===== config.mk =====
export PLATFORM = ihp-sg13g2
export DESIGN_NAME = mult_share_arbiter_flat
export DESIGN_NICKNAME = d
export VERILOG_FILES = /design/src/rtl/mult_share_arbiter_if.sv /design/src/rtl/mult_share_arbiter.sv /design/src/flat_wrapper.sv
export SDC_FILE = /design/constraint.sdc
export NUM_CORES = 1
export LEC_CHECK = 0
export BUFFER_PORTS_ARGS = -buffer_cell sg13g2_buf_2
export CAP_MARGIN = 0
export CORE_UTILIZATION = 45
export CTS_CLUSTER_SIZE = 7
export DETAILED_ROUTE_END_ITERATION = 10
export PLACE_DENSITY_LB_ADDON = 0.1
export SYNTH_ARGS = -nofsm -noshare
export SYNTH_HDL_FRONTEND = slang
export SYNTH_SLANG_ARGS = --single-unit

===== constraint.sdc =====
create_clock -name clk -period 2.11 [get_ports clk]
set_clock_uncertainty 0.1 [all_clocks]
set_input_delay 0.3165 -clock clk [delete_from_list [all_inputs] [get_ports clk]]
set_output_delay 0.3165 -clock clk [all_outputs]
set_load 0.01 [all_outputs]

===== src/rtl/mult_share_arbiter_if.sv =====
// Requester/result handshake bundle between the FP front ends and the shared-multiplier arbiter.
// The master side issues operand requests and consumes results; the slave side is the arbiter.
interface mult_share_arbiter_if #(
    parameter int N_REQ = 4,
    parameter int ID_W  = 2
);
    logic [N_REQ-1:0]    req_valid;
    logic [N_REQ*25-1:0] req_x;
    logic [N_REQ*25-1:0] req_y;
    logic [N_REQ-1:0]    req_ready;
    logic                res_valid;
    logic [47:0]         res_data;
    logic [ID_W-1:0]     res_id;
    logic                res_err;
    logic                res_ready;

    modport master (
        output req_valid, req_x, req_y, res_ready,
        input  req_ready, res_valid, res_data, res_id, res_err
    );

    modport slave (
        input  req_valid, req_x, req_y, res_ready,
        output req_ready, res_valid, res_data, res_id, res_err
    );
endinterface


===== src/rtl/mult_share_arbiter.sv =====
// Round-robin arbiter sharing one iterative 24x24 Booth mantissa multiplier between N_REQ requesters,
// with operand hand-off, multiplier sequencing through its reset, result return and a timeout watchdog.
//
// state | meaning
// IDLE  | multiplier parked in reset, waiting for any req_valid
// RUN   | multiplier released, operands held, waiting for mul_ready or timeout
// RESP  | result (or timeout error) presented until res_ready
module mult_share_arbiter #(
    parameter int N_REQ   = 4,
    parameter int ID_W    = 2,
    parameter int TIMEOUT = 31
) (
    input  logic                 clk,
    input  logic                 reset_n,
    mult_share_arbiter_if.slave  bus,
    output logic                 busy,
    output logic                 mul_rst,
    output logic [24:0]          mul_x,
    output logic [24:0]          mul_y,
    input  logic [47:0]          mul_out,
    input  logic                 mul_ready
);

    typedef enum logic [1:0] {
        IDLE = 2'd0,
        RUN  = 2'd1,
        RESP = 2'd2
    } state_t;

    state_t          state;
    logic [ID_W-1:0] rr_ptr;
    logic [7:0]      cnt;

    logic            grant_found;
    logic [ID_W-1:0] grant_idx;
    logic [ID_W-1:0] scan_idx;
    logic [24:0]     grant_x;
    logic [24:0]     grant_y;

    // First asserted request at or after rr_ptr, wrapping modulo N_REQ.
    always_comb begin
        grant_found = 1'b0;
        grant_idx   = '0;
        scan_idx    = '0;
        for (int k = 0; k < N_REQ; k++) begin
            scan_idx = ID_W'((int'(rr_ptr) + k) % N_REQ);
            if (!grant_found && bus.req_valid[scan_idx]) begin
                grant_found = 1'b1;
                grant_idx   = scan_idx;
            end
        end
    end

    always_comb begin
        grant_x = '0;
        grant_y = '0;
        for (int i = 0; i < N_REQ; i++) begin
            if (grant_idx == ID_W'(i)) begin
                grant_x = bus.req_x[25*i +: 25];
                grant_y = bus.req_y[25*i +: 25];
            end
        end
    end

    always_ff @(posedge clk) begin
        if (!reset_n) begin
            state         <= IDLE;
            rr_ptr        <= '0;
            cnt           <= '0;
            mul_rst       <= 1'b1;
            mul_x         <= '0;
            mul_y         <= '0;
            busy          <= 1'b0;
            bus.req_ready <= '0;
            bus.res_valid <= 1'b0;
            bus.res_data  <= '0;
            bus.res_id    <= '0;
            bus.res_err   <= 1'b0;
        end else begin
            bus.req_ready <= '0;
            case (state)
                IDLE: begin
                    if (grant_found) begin
                        bus.req_ready <= {{(N_REQ-1){1'b0}}, 1'b1} << grant_idx;
                        mul_x         <= grant_x;
                        mul_y         <= grant_y;
                        bus.res_id    <= grant_idx;
                        rr_ptr        <= (grant_idx == ID_W'(N_REQ-1)) ? '0 : grant_idx + 1'b1;
                        mul_rst       <= 1'b0;
                        cnt           <= '0;
                        busy          <= 1'b1;
                        state         <= RUN;
                    end
                end
                RUN: begin
                    cnt <= cnt + 8'd1;
                    // A ready arriving on the timeout cycle still delivers the product.
                    if (mul_ready) begin
                        bus.res_data  <= mul_out;
                        bus.res_err   <= 1'b0;
                        bus.res_valid <= 1'b1;
                        mul_rst       <= 1'b1;
                        state         <= RESP;
                    end else if (cnt == 8'(TIMEOUT-1)) begin
                        bus.res_data  <= '0;
                        bus.res_err   <= 1'b1;
                        bus.res_valid <= 1'b1;
                        mul_rst       <= 1'b1;
                        state         <= RESP;
                    end
                end
                RESP: begin
                    if (bus.res_ready) begin
                        bus.res_valid <= 1'b0;
                        bus.res_err   <= 1'b0;
                        busy          <= 1'b0;
                        state         <= IDLE;
                    end
                end
                default: state <= IDLE;
            endcase
        end
    end

endmodule


===== src/flat_wrapper.sv =====
// flat-port wrapper written by rule: the top's interface ports become plain ports
module mult_share_arbiter_flat 
#(
    parameter int N_REQ   = 4,
    parameter int ID_W    = 2,
    parameter int TIMEOUT = 31
)
  (clk, reset_n, busy, mul_rst, mul_x, mul_y, mul_out, mul_ready, bus_req_valid, bus_req_x, bus_req_y, bus_res_ready, bus_req_ready, bus_res_valid, bus_res_data, bus_res_id, bus_res_err);
  mult_share_arbiter_if #(.N_REQ(N_REQ), .ID_W(ID_W)) bus_i ();
  input  logic clk;
  input  logic reset_n;
  output logic busy;
  output logic mul_rst;
  output logic [24:0] mul_x;
  output logic [24:0] mul_y;
  input  logic [47:0] mul_out;
  input  logic mul_ready;
  input wire logic [$bits(bus_i.req_valid)-1:0] bus_req_valid;
  input wire logic [$bits(bus_i.req_x)-1:0] bus_req_x;
  input wire logic [$bits(bus_i.req_y)-1:0] bus_req_y;
  input wire logic [$bits(bus_i.res_ready)-1:0] bus_res_ready;
  output wire logic [$bits(bus_i.req_ready)-1:0] bus_req_ready;
  output wire logic [$bits(bus_i.res_valid)-1:0] bus_res_valid;
  output wire logic [$bits(bus_i.res_data)-1:0] bus_res_data;
  output wire logic [$bits(bus_i.res_id)-1:0] bus_res_id;
  output wire logic [$bits(bus_i.res_err)-1:0] bus_res_err;
  assign bus_i.req_valid = bus_req_valid;
  assign bus_i.req_x = bus_req_x;
  assign bus_i.req_y = bus_req_y;
  assign bus_i.res_ready = bus_res_ready;
  assign bus_req_ready = bus_i.req_ready;
  assign bus_res_valid = bus_i.res_valid;
  assign bus_res_data = bus_i.res_data;
  assign bus_res_id = bus_i.res_id;
  assign bus_res_err = bus_i.res_err;
  mult_share_arbiter #(.N_REQ(N_REQ), .ID_W(ID_W), .TIMEOUT(TIMEOUT)) u_core (.clk(clk), .reset_n(reset_n), .bus(bus_i), .busy(busy), .mul_rst(mul_rst), .mul_x(mul_x), .mul_y(mul_y), .mul_out(mul_out), .mul_ready(mul_ready));
endmodule

==> impl_metrics.toml, run 1 <==
[run_status]
status = "finished with violations"
violations = "fanout limit"

[power]
p_seq_share_pct = 45.0
pwr-share-clk_pct = 40.3
comb_power_share_pct = 14.7
powerDensity_nw_per_um2 = 459
intPower_mw = 6.26
peakVddDrop_v = 0.00467
swShare_pct = 19.3
leakage_nw = 589
switchingPower_mw = 1.50

[global_route]
grt_start_max_net_pins = 17
grt_pass1_vias = 6362
metal3_usage_pct = 17.2
use_metal2_pct = 26.7
grt_busiest_layer = "Metal2"
track_usage_pct = 10.7
grt_pass1_wl_um = 44400
grt_use_metal4_pct = 0.0839
grt-ovfl-total = 0
antenna_found_initial = 0

[yosys]
synthCells = 607
synth-seq-cells = 120
synth-warning-count = 1
synth_top_area_cell = "dfrbpq_1"
yosys-top-cells-area = "dfrbpq_1 (52%), mux2_1 (16%), a22oi_1 (9.4%)"
syn_area_per_cell_um2 = 18.5
synth_top_area_share_pct = 52.4
netlist_area_um2 = 11200
ys_seq_area_share_pct = 52.4
synthDistinctLibCells = 30

[clocking]
h-tree-depth = 5
tritoncts = "done"
cts-resized-gates = 0
clkSlewWorstSetupHoldPaths_ps = 20
worstSkewPairLatency_ps = 360
hold_buffers = 0
cts.sinks = 120
cts_buffers = 49
postCtsSetupRepairBufs = 0
cts_buffer_depth = 3
root_buffer = "buf_8"

[critical_path]
cp_cell_sequence = "mux2_1 > a221oi_1 > buf_8 > buf_1 > buf_2 > mux2_1 > a22oi_1 > nand2_1"
r2r_cells = 8
setup.worst_path.class = "reg -> reg"
cp.required_ps = 2250
cpLargestDelayFamily = "buffers and inverters"
critPathMaxStageDelay_ps = 240
arrival_ps = 1850
startpoint_type = "flop"
r2r_start = "u_core.rr_ptr[1]"
crit_path_start = "u_core.rr_ptr[1]"
r2r_slack_ps = 410
worstReg2RegEnd = "u_core.mul_y[19]"
path_common_cell = "mux2_1"
path_buf_inv = 3
cpMaxStageDelayCell = "a221oi_1"
cp_max_fo = 8
end_kind = "flop"

[finish]
final_common_cell = "buf_2"
syn_to_final_growth_pct = 50.8
most-common-layout-cells = "buf_2 (373), dfrbpq_1 (120), tiehi (120), nand2_1 (111), mux2_1 (100)"
antennaDiodeCount = 0
drive_above_1_share_pct = 36.7
num-fill-cells = 1221
final_nets = 1421
final_core_util_pct = 69.3

[floorplan]
core_um2 = 24400
die_w_um = 193
nWellTaps = 0
die_area_um2 = 37200
chipHeight_um = 193
start_util_pct = 46.0
rows = 41
io_pins = 364

[place]
dpl.hpwl_um = 26000
port_buffers = 363
gp_congestion = 0.654

[timing]
relSlewSlack_pct = 86.6
drv_fanout = 1
finalSetupTns_ps = 0
fin_crit_ps = 1700
worst_slew_pin_slew_ps = 337
setup_viol_count_final = 0
hold_viol = 0
fin_crit_sh_pct = 80.7
slew_violations = 0
rsz0062_at_grt = "false"
clock.fmax_mhz = 587

[route]
drc = 0
viasPerCell = 5.01
drt_pass1_iterations = 4
ant_nets = 0
wl_per_cell_um = 26.4
wirelength_um = 31000
drt-initial-drc-count = 364
num_vias = 5872

[min_path]
holdPathEnd = "u_core.rr_ptr[0]"
holdCritStartpoint = "reset_n"
hold_depth = 3
min_path_type = "in -> reg"

[flow_run]
cap_violations = 0
per-stage QoR:
stage                     cells  hold WS (ps)  setup WS [ps]  cell area (um^2)  power, mW
after floorplan             726           174            751             12100       4.16
after global placement     1114           186            314             15400       4.64
after detailed placement   1114           190            256             15400       4.65
after CTS                  1171         0.723            379             16900       7.79
after global routing       1171          2.71            222             16900       8.02
final                      1171          26.1            407             16900       7.76
tightest hold or removal path: stages:
cell and delay, ps:
buf_2 60, o21ai_1 40, a21oi_1 30
state kept, by name (all words and copies together) (netlist names):
name                  cells
u_core.state              2
u_core.rr_ptr             2
u_core.mul_rst            1
u_core.busy               1
u_core.mul_x             25
u_core.bus.res_err        1
u_core.bus.res_data      48
u_core.bus.req_ready      4
u_core.bus.res_id         2
u_core.bus.res_valid      1
u_core.mul_y             25
u_core.cnt                8
kinds of logic after synthesis:
family | Yosys count | share of synthesized area, %
XOR/XNOR | 6 | 0.777
flip-flops | 120 | 52.4
other | 1 | 0.0647
multiplexers | 100 | 16.2
AO/OA/AOI/OAI | 122 | 11.6
AND/OR/NAND/NOR | 156 | 10.9
buffers and inverters | 102 | 8.11
power by group through the flow:
stage,logic (mW),registers (mW),clock network (mW)
after floorplan,0.620,3.54,0
after global placement,1.13,3.51,0
after detailed placement,1.14,3.51,0
after CTS,1.14,3.49,3.15
after global routing,1.24,3.51,3.27
final,1.14,3.49,3.13
cell usage after synthesis:
cell and count:
nand2b_1 3, dfrbpq_1 120, a221oi_1 3, buf_16 2
tiehi 1, nor2_1 12, nor4_1 2, nand3b_1 1
and3_1 1, nor2b_1 5, buf_1 4, nor2_2 1
nor3_1 5, inv_1 57, a22oi_1 97, a21oi_1 13
mux2_1 100, or2_1 2, nand4_1 1, buf_4 7
xor2_1 3, and2_1 5, nand2_1 111, buf_8 6
nor4_2 1, nand3_1 5, xnor2_1 3, nor2b_2 1
buf_2 26, o21ai_1 9
per-layer routing:
metal   up-vias  wire [um]
Metal1     3210          -
Metal2     2608      17100
Metal3       54      13300
Metal4        0        487
Metal5        -          0
final cells by class:
| class | instances | area (um^2) | share of cell area [%] |
|---|---|---|---|
| clock buffer | 49 | 1500 | 8.89 |
| clock inverter | 8 | 43.5 | 0.257 |
| inverter | 57 | 310 | 1.83 |
| multi-input combinational | 384 | 4420 | 26.2 |
| sequential | 120 | 5880 | 34.8 |
| tie | 120 | 871 | 5.15 |
| timing repair buffer | 433 | 3880 | 23.0 |
worst max-delay path by stage:
stage | to | slack (ps) | cells after the start
after CTS | u_core.mul_y[19] | 380 | 8
final | u_core.mul_y[19] | 410 | 8
after floorplan | u_core.mul_x[0] | 750 | 7
after global placement | u_core.mul_y[18] | 310 | 9
after global routing | u_core.mul_x[4] | 220 | 8
after detailed placement | u_core.mul_y[7] | 260 | 9
No activity file was read; power rests on OpenSTA's default activity.
==> run 2, diff against run 1 <==
--- a/config.mk
+++ b/config.mk
@@ -5,6 +5,7 @@
 export SDC_FILE = /design/constraint.sdc
 export NUM_CORES = 1
 export LEC_CHECK = 0
+export ABC_AREA = 1
 export BUFFER_PORTS_ARGS = -buffer_cell sg13g2_buf_2
 export CAP_MARGIN = 0
 export CORE_UTILIZATION = 45
==> constraint.sdc (replaced) <==
create_clock -name clk -period 1.67 [get_ports clk]
set_clock_uncertainty 0.1 [all_clocks]
set_input_delay 0.2505 -clock clk [delete_from_list [all_inputs] [get_ports clk]]
set_output_delay 0.2505 -clock clk [all_outputs]
set_load 0.01 [all_outputs]
==> run 2 against run 1 <==
The run ends with fanout limit, setup timing unresolved. Die area increased by 12%. Non-clock buffer count increased by 108. Hold slack got worse by 5.8 ps. Synthesized cell count increased by 51%. Sequential share of layout area decreased by 5.7 points. Wire length increased by 30%. Final cell count increased by 34%. Utilization increased by 2.8 points. Power increased by 100%. Count of clock-buffer cells in the layout unchanged. Combinational power increased to 6.0 times the previous value. Worst setup slack got worse by 430 ps. Highest routed layer is now Metal5.
==> impl_metrics.toml, run 2 <==
[finish]
reg.largest.list = "u_core.bus.res_data: 48 flops, u_core.mul_x: 25 flops, u_core.mul_y: 25 flops"
final_common_cell = "buf_2"
regMostFlops = "u_core.bus.res_data"
design_area_um2 = 20200
fin_cells = 1571
num-fill-cells = 1307
largest_reg_flops = 48
antennaDiodeCount = 0
final_nets = 1821
drive_above_1_share_pct = 34.8
syn_to_final_growth_pct = 57.3
most-common-layout-cells = "buf_2 (390), nand2_1 (197), nand3_1 (139), tiehi (120), dfrbpq_1 (118)"

[floorplan]
io_pins = 364
nWellTaps = 0
rows = 44
chipHeight_um = 204
die_w_um = 204
die_area_um2 = 41600
core_um2 = 28000
start_util_pct = 45.9

[timing]
relSlewSlack_pct = 91.0
fin_crit_sh_pct = 101
drv_fanout = 1
hold_viol = 0
setup_viol_count_final = 3
clock.fmax_mhz = 590
worst_slew_pin_slew_ps = 225
finalSetupTns_ps = -39.6
fin_crit_ps = 1690
rsz0062_at_grt = "true"
slew_violations = 0
whs_ps = 20.3
setup_ws_ps = -24.5

[critical_path]
critPathMaxStageDelay_ps = 250
setup.worst_path.class = "reg -> reg"
r2r_cells = 15
cp.required_ps = 1810
r2r_start = "u_core.rr_ptr[0]"
startpoint_type = "flop"
cpMaxStageDelayCell = "dfrbpq_2"
r2r_slack_ps = -20
worstReg2RegEnd = "u_core.mul_x[23]"
cp_cell_sequence = "buf_2 > nand2_1 > nand2_2 > nor2b_1 > o21ai_1 > nand2_1 > nor2b_2 > nor2_2 > buf_8 > buf_8 > buf_8 > nand2_1 > nand2_2 > nor3_2 > nor2b_1"
cp_max_fo = 8
arrival_ps = 1840
end_kind = "flop"

[clocking]
clkSlewWorstSetupHoldPaths_ps = 20
worstSkewPairLatency_ps = 370
cts_buffers = 49
cts.sinks = 120
cts_buffer_depth = 3
tritoncts = "done"
root_buffer = "buf_8"
h-tree-depth = 5

[global_route]
track_usage_pct = 12.5
grt-ovfl-total = 0
antenna_found_initial = 0
grt_start_max_net_pins = 17
grt_pass1_wl_um = 58600
grt_pass1_vias = 8447

[place]
dpl.hpwl_um = 30300
dp_cells = 1458
gp_congestion = 0.626
placed_area_um2 = 17500
port_buffers = 363

[route]
viasPerCell = 5.23
wirelength_um = 40300
ant_nets = 0
drt_pass1_iterations = 4
drc = 0
drt-initial-drc-count = 369
num_vias = 8210
wl_metal2_um = 20500
wl_metal4_um = 1940
metal3_length_um = 17800
wl_per_cell_um = 25.6

[min_path]
hold_depth = 3
holdCritStartpoint = "bus_req_x[66]"
min_path_type = "in -> reg"
holdPathEnd = "u_core.mul_x[16]"

[power]
powerDensity_nw_per_um2 = 783
total_power_mw = 15.8
peakVddDrop_v = 0.0248
leakage_nw = 664

[yosys]
synth_top_area_share_pct = 45.7
ys_seq_area_share_pct = 45.7
netlist_area_um2 = 12900
yosysMostFrequentCell = "nand2_1"
yosys_most_used_dff = "dfrbpq_1"
synthTopCellsByCount = "nand2_1 (208), nand3_1 (139), dfrbpq_1 (120)"
synthDistinctLibCells = 27
synth-seq-cells = 120
yosys-top-cells-area = "dfrbpq_1 (46%), nand2_1 (12%), nand3_1 (9.8%)"
syn_area_per_cell_um2 = 14.0
synthCells = 919
synth-warning-count = 1
synth_top_area_cell = "dfrbpq_1"

[run_status]
status = "finished with violations"
violations = "fanout limit, setup timing"

[flow_run]
cap_violations = 0
run 2: cell count changes after synthesis, moves of 15 or more:
cell,before,now
nor3_2,0,15
mux2_1,100,0
nor2b_1,5,50
nand2_1,111,208
nand3_1,5,139
o21ai_1,9,80
a21oi_1,13,57
nor2_1,12,45
inv_1,57,88
a22oi_1,97,0
run 2: stage by stage:
step / setup slack, ps / util (%)
CTS: 6.57 / 70.9
detailed placement: -79.0 / 62.4
floorplan: 249 / -
global placement: -56.9 / 62.4
global route: -157 / 72.2
finish: -24.5 / 72.2
run 2: logic make-up after synthesis:
logic type	after synthesis	share of synthesized area, %
DFF	120	45.7
buffers and inverters	155	11.0
xor gates and xnor gates	2	0.226
other	1	0.0564
and+or+nand+nor	501	33.1
AOI/OAI and AO/OA	140	9.98
run 2: how the worst max path moves through the flow:
stage                      from          endpoint  slack [ps]  cells past startpoint
6_report       u_core.rr_ptr[0]  u_core.mul_x[23]         -20                     15
2_1_floorplan  u_core.rr_ptr[0]  u_core.mul_y[16]         250                     14
5_1_grt        u_core.rr_ptr[0]  u_core.mul_x[23]        -160                     15
4_1_cts        u_core.rr_ptr[0]   u_core.mul_x[3]           7                     13
3_3_place_gp   u_core.rr_ptr[0]  u_core.mul_y[22]         -60                     13
3_5_place_dp   u_core.rr_ptr[0]  u_core.mul_y[20]         -80                     13
run 2: routing by layer:
| metal | up-vias | share of wire, % | global-route usage, % |
|---|---|---|---|
| Metal5 | - | 0.017 | 0 |
| Metal1 | 4245 | - | - |
| Metal3 | 266 | 44 | 19.9 |
| Metal2 | 3697 | 51 | 30.9 |
| Metal4 | 2 | 4.8 | 0.514 |
run 2: power breakdown:
group          switching [mW]  internal, mW
Combinational            3.47          3.36
Sequential              0.235          4.79
Clock                    1.13          2.85
run 2: final cells by class:
type | count | area, um^2 | area share (%)
flip-flops and latches | 120 | 5880 | 29.1
inverters | 90 | 501 | 2.48
repair buffers | 541 | 5750 | 28.4
clock buffers | 49 | 1500 | 7.44
tie cells | 120 | 871 | 4.31
multi-input cells | 643 | 5670 | 28.1
clock inverters | 8 | 43.5 | 0.215
run 2: timing repair:
item,in CTS,in global routing
pin swaps,1,18
hold buffers,50,0
endpoints found under the hold margin,50,0
resized for setup,2,59
setup buffers,1,5
endpoints found under the setup margin,50,80
run 2: critical path: cells and delay by family, from the launching register on:
family / cells / cell delay, ps
AOI/OAI and AO/OA: 1 / 160
DFF: 1 / 250
buffers and inverters: 4 / 370
and+or+nand+nor: 10 / 710
==> run 3, diff against run 2 <==
--- a/config.mk
+++ b/config.mk
@@ -12,6 +12,7 @@
 export CTS_CLUSTER_SIZE = 7
 export DETAILED_ROUTE_END_ITERATION = 10
 export PLACE_DENSITY_LB_ADDON = 0.1
+export REMOVE_ABC_BUFFERS = 1
 export SYNTH_ARGS = -nofsm -noshare
 export SYNTH_HDL_FRONTEND = slang
 export SYNTH_SLANG_ARGS = --single-unit
==> run 3 against run 2 <==
The run still ends with fanout limit, setup timing unresolved. Utilization up 3.3 points. Non-clock buffer count grew 17. Hold slack improved by 15 ps. Via count up 1.2%. Sequential power is essentially flat. Sequential cell count stayed put. Sequential share of layout area shrank 1.3 points.
==> impl_metrics.toml, run 3 (synthesis gave the netlist of run 2 again) <==
[finish]
final_core_util_pct = 75.4
num-fill-cells = 1246
reg.largest.list = "u_core.bus.res_data: 48 flops, u_core.mul_x: 25 flops, u_core.mul_y: 25 flops"
multi_input_area_um2 = 6040
antennaDiodeCount = 0
final_nets = 1838
ff_latch_area_um2 = 5880
regMostFlops = "u_core.bus.res_data"
drive_above_1_share_pct = 40.9
most-common-layout-cells = "buf_2 (387), nand3_1 (139), nand2_1 (124), tiehi (120), dfrbpq_1 (118)"
largest_reg_flops = 48
final_common_cell = "buf_2"
fin_cells = 1588
syn_to_final_growth_pct = 64.4

[critical_path]
path_common_cell = "nand2_2"
r2r_start = "u_core.rr_ptr[0]"
cpLargestDelayFamily = "buffers and inverters"
worstReg2RegEnd = "u_core.mul_x[10]"
cpMaxStageDelayCell = "dfrbpq_2"
startpoint_type = "flop"
arrival_ps = 1820
r2r_cells = 16
end_kind = "flop"
r2r_slack_ps = -1
cp.required_ps = 1820
cp_cell_sequence = "buf_8 > buf_2 > nand2_2 > nand2_2 > nor2_2 > nand4_1 > buf_2 > nand3_1 > buf_4 > nor2_2 > buf_8 > buf_16 > nand2_1 > nand2_2 > nor3_2 > nor2b_2"
cp_max_fo = 8
critPathMaxStageDelay_ps = 210
path_buf_inv = 6
setup.worst_path.class = "reg -> reg"

[place]
port_buffers = 363
preCtsSetupSlack_ps = -132
dpl.hpwl_um = 31200
gp_congestion = 0.609
dp_cells = 1461

[timing]
setup_viol_count_final = 2
setup_ws_ps = -1.04
fin_crit_sh_pct = 100
finalSetupTns_ps = -1.16
worst_slew_pin_slew_ps = 229
clock.fmax_mhz = 598
fin_crit_ps = 1670
slew_violations = 0
rsz0062_at_grt = "true"
drv_fanout = 1
hold_viol = 0
relSlewSlack_pct = 90.9

[floorplan]
die_area_um2 = 41600
start_util_pct = 45.9
die_w_um = 204
rows = 44
chipHeight_um = 204
core_um2 = 28000
io_pins = 364
nWellTaps = 0

[clocking]
tritoncts = "done"
root_buffer = "buf_8"
h-tree-depth = 5
clkSlewWorstSetupHoldPaths_ps = 30
cts_buffer_depth = 3
cts.sinks = 120
cts_buffers = 49
worstSkewPairLatency_ps = 360

[global_route]
antenna_found_initial = 0
grt_start_max_net_pins = 17
grt_pass1_vias = 8465
grt-ovfl-total = 0
grt_pass1_wl_um = 61100
track_usage_pct = 13.0

[min_path]
min_path_type = "in -> reg"
hold_depth = 3
holdPathEnd = "u_core.mul_x[16]"
holdCritStartpoint = "bus_req_x[66]"

[route]
viasPerCell = 5.23
drt_pass1_iterations = 4
drt-initial-drc-count = 520
ant_nets = 0
drc = 0
wirelength_um = 42500
wl_per_cell_um = 26.8
num_vias = 8305

[run_status]
status = "finished with violations"
violations = "fanout limit, setup timing"

[power]
powerDensity_nw_per_um2 = 813
leakage_nw = 632
peakVddDrop_v = 0.0198
total_power_mw = 17.2

[flow_run]
cap_violations = 0
## run 3: changes by cell type in the layout (fill, tap and decap cells not counted), sizes merged
cell / delta
buf: +17
## run 3: worst min-delay path, stage by stage
cell	delay (ps)
buf_2	70
a21oi_1	80
a21oi_1	60
## run 3: power breakdown
group / internal, mW / switching [mW]
Combinational: 4.24 / 3.91
Clock: 2.85 / 1.15
Sequential: 4.79 / 0.237
## run 3: worst max path at each step
stage / cells after the start / slack (ps) / endpoint / startpoint
5_1_grt: 15 / -130 / u_core.mul_y[1] / u_core.rr_ptr[0]
3_5_place_dp: 14 / -130 / u_core.mul_y[12] / bus_req_valid[2]
6_report: 16 / -1 / u_core.mul_x[10] / u_core.rr_ptr[0]
4_1_cts: 14 / -6 / u_core.mul_y[0] / u_core.rr_ptr[0]
3_3_place_gp: 14 / -120 / u_core.mul_x[23] / u_core.rr_ptr[0]
2_1_floorplan: 8 / -1540 / u_core.mul_x[0] / u_core.rr_ptr[0]
## run 3: routing by layer
| metal | wire length (um) | vias up | global-route usage, % | part of all wire [%] |
|---|---|---|---|---|
| Metal2 | 21700 | 3723 | 32.3 | 51 |
| Metal1 | - | 4289 | - | - |
| Metal5 | 0 | - | 0 | 0 |
| Metal3 | 18500 | 291 | 20.5 | 44 |
| Metal4 | 2330 | 2 | 0.675 | 5.5 |
## run 3: cell type report
type	instances	share of cell area (%)
inverter	90	2.41
timing repair buffer	558	29.7
clock inverter	8	0.206
clock buffer	49	7.12
multi-input combinational	643	28.6
sequential	120	27.8
tie	120	4.12
## run 3: repair_timing
item | in CTS | in global routing
resized for setup | 14 | 176
endpoints found under the setup margin | 51 | 56
endpoints found under the hold margin | 50 | 0
hold buffers | 50 | 0
setup buffers | 8 | 13
gates cloned | 0 | 0
pin swaps | 8 | 46
## run 3: through the flow
stage          instance area (um^2)  hold WS, ps
2_1_floorplan                 12800          164
3_3_place_gp                  17400          187
3_5_place_dp                  17400          188
4_1_cts                       20000         22.2
5_1_grt                       21100         27.6
6_report                      21100         34.9
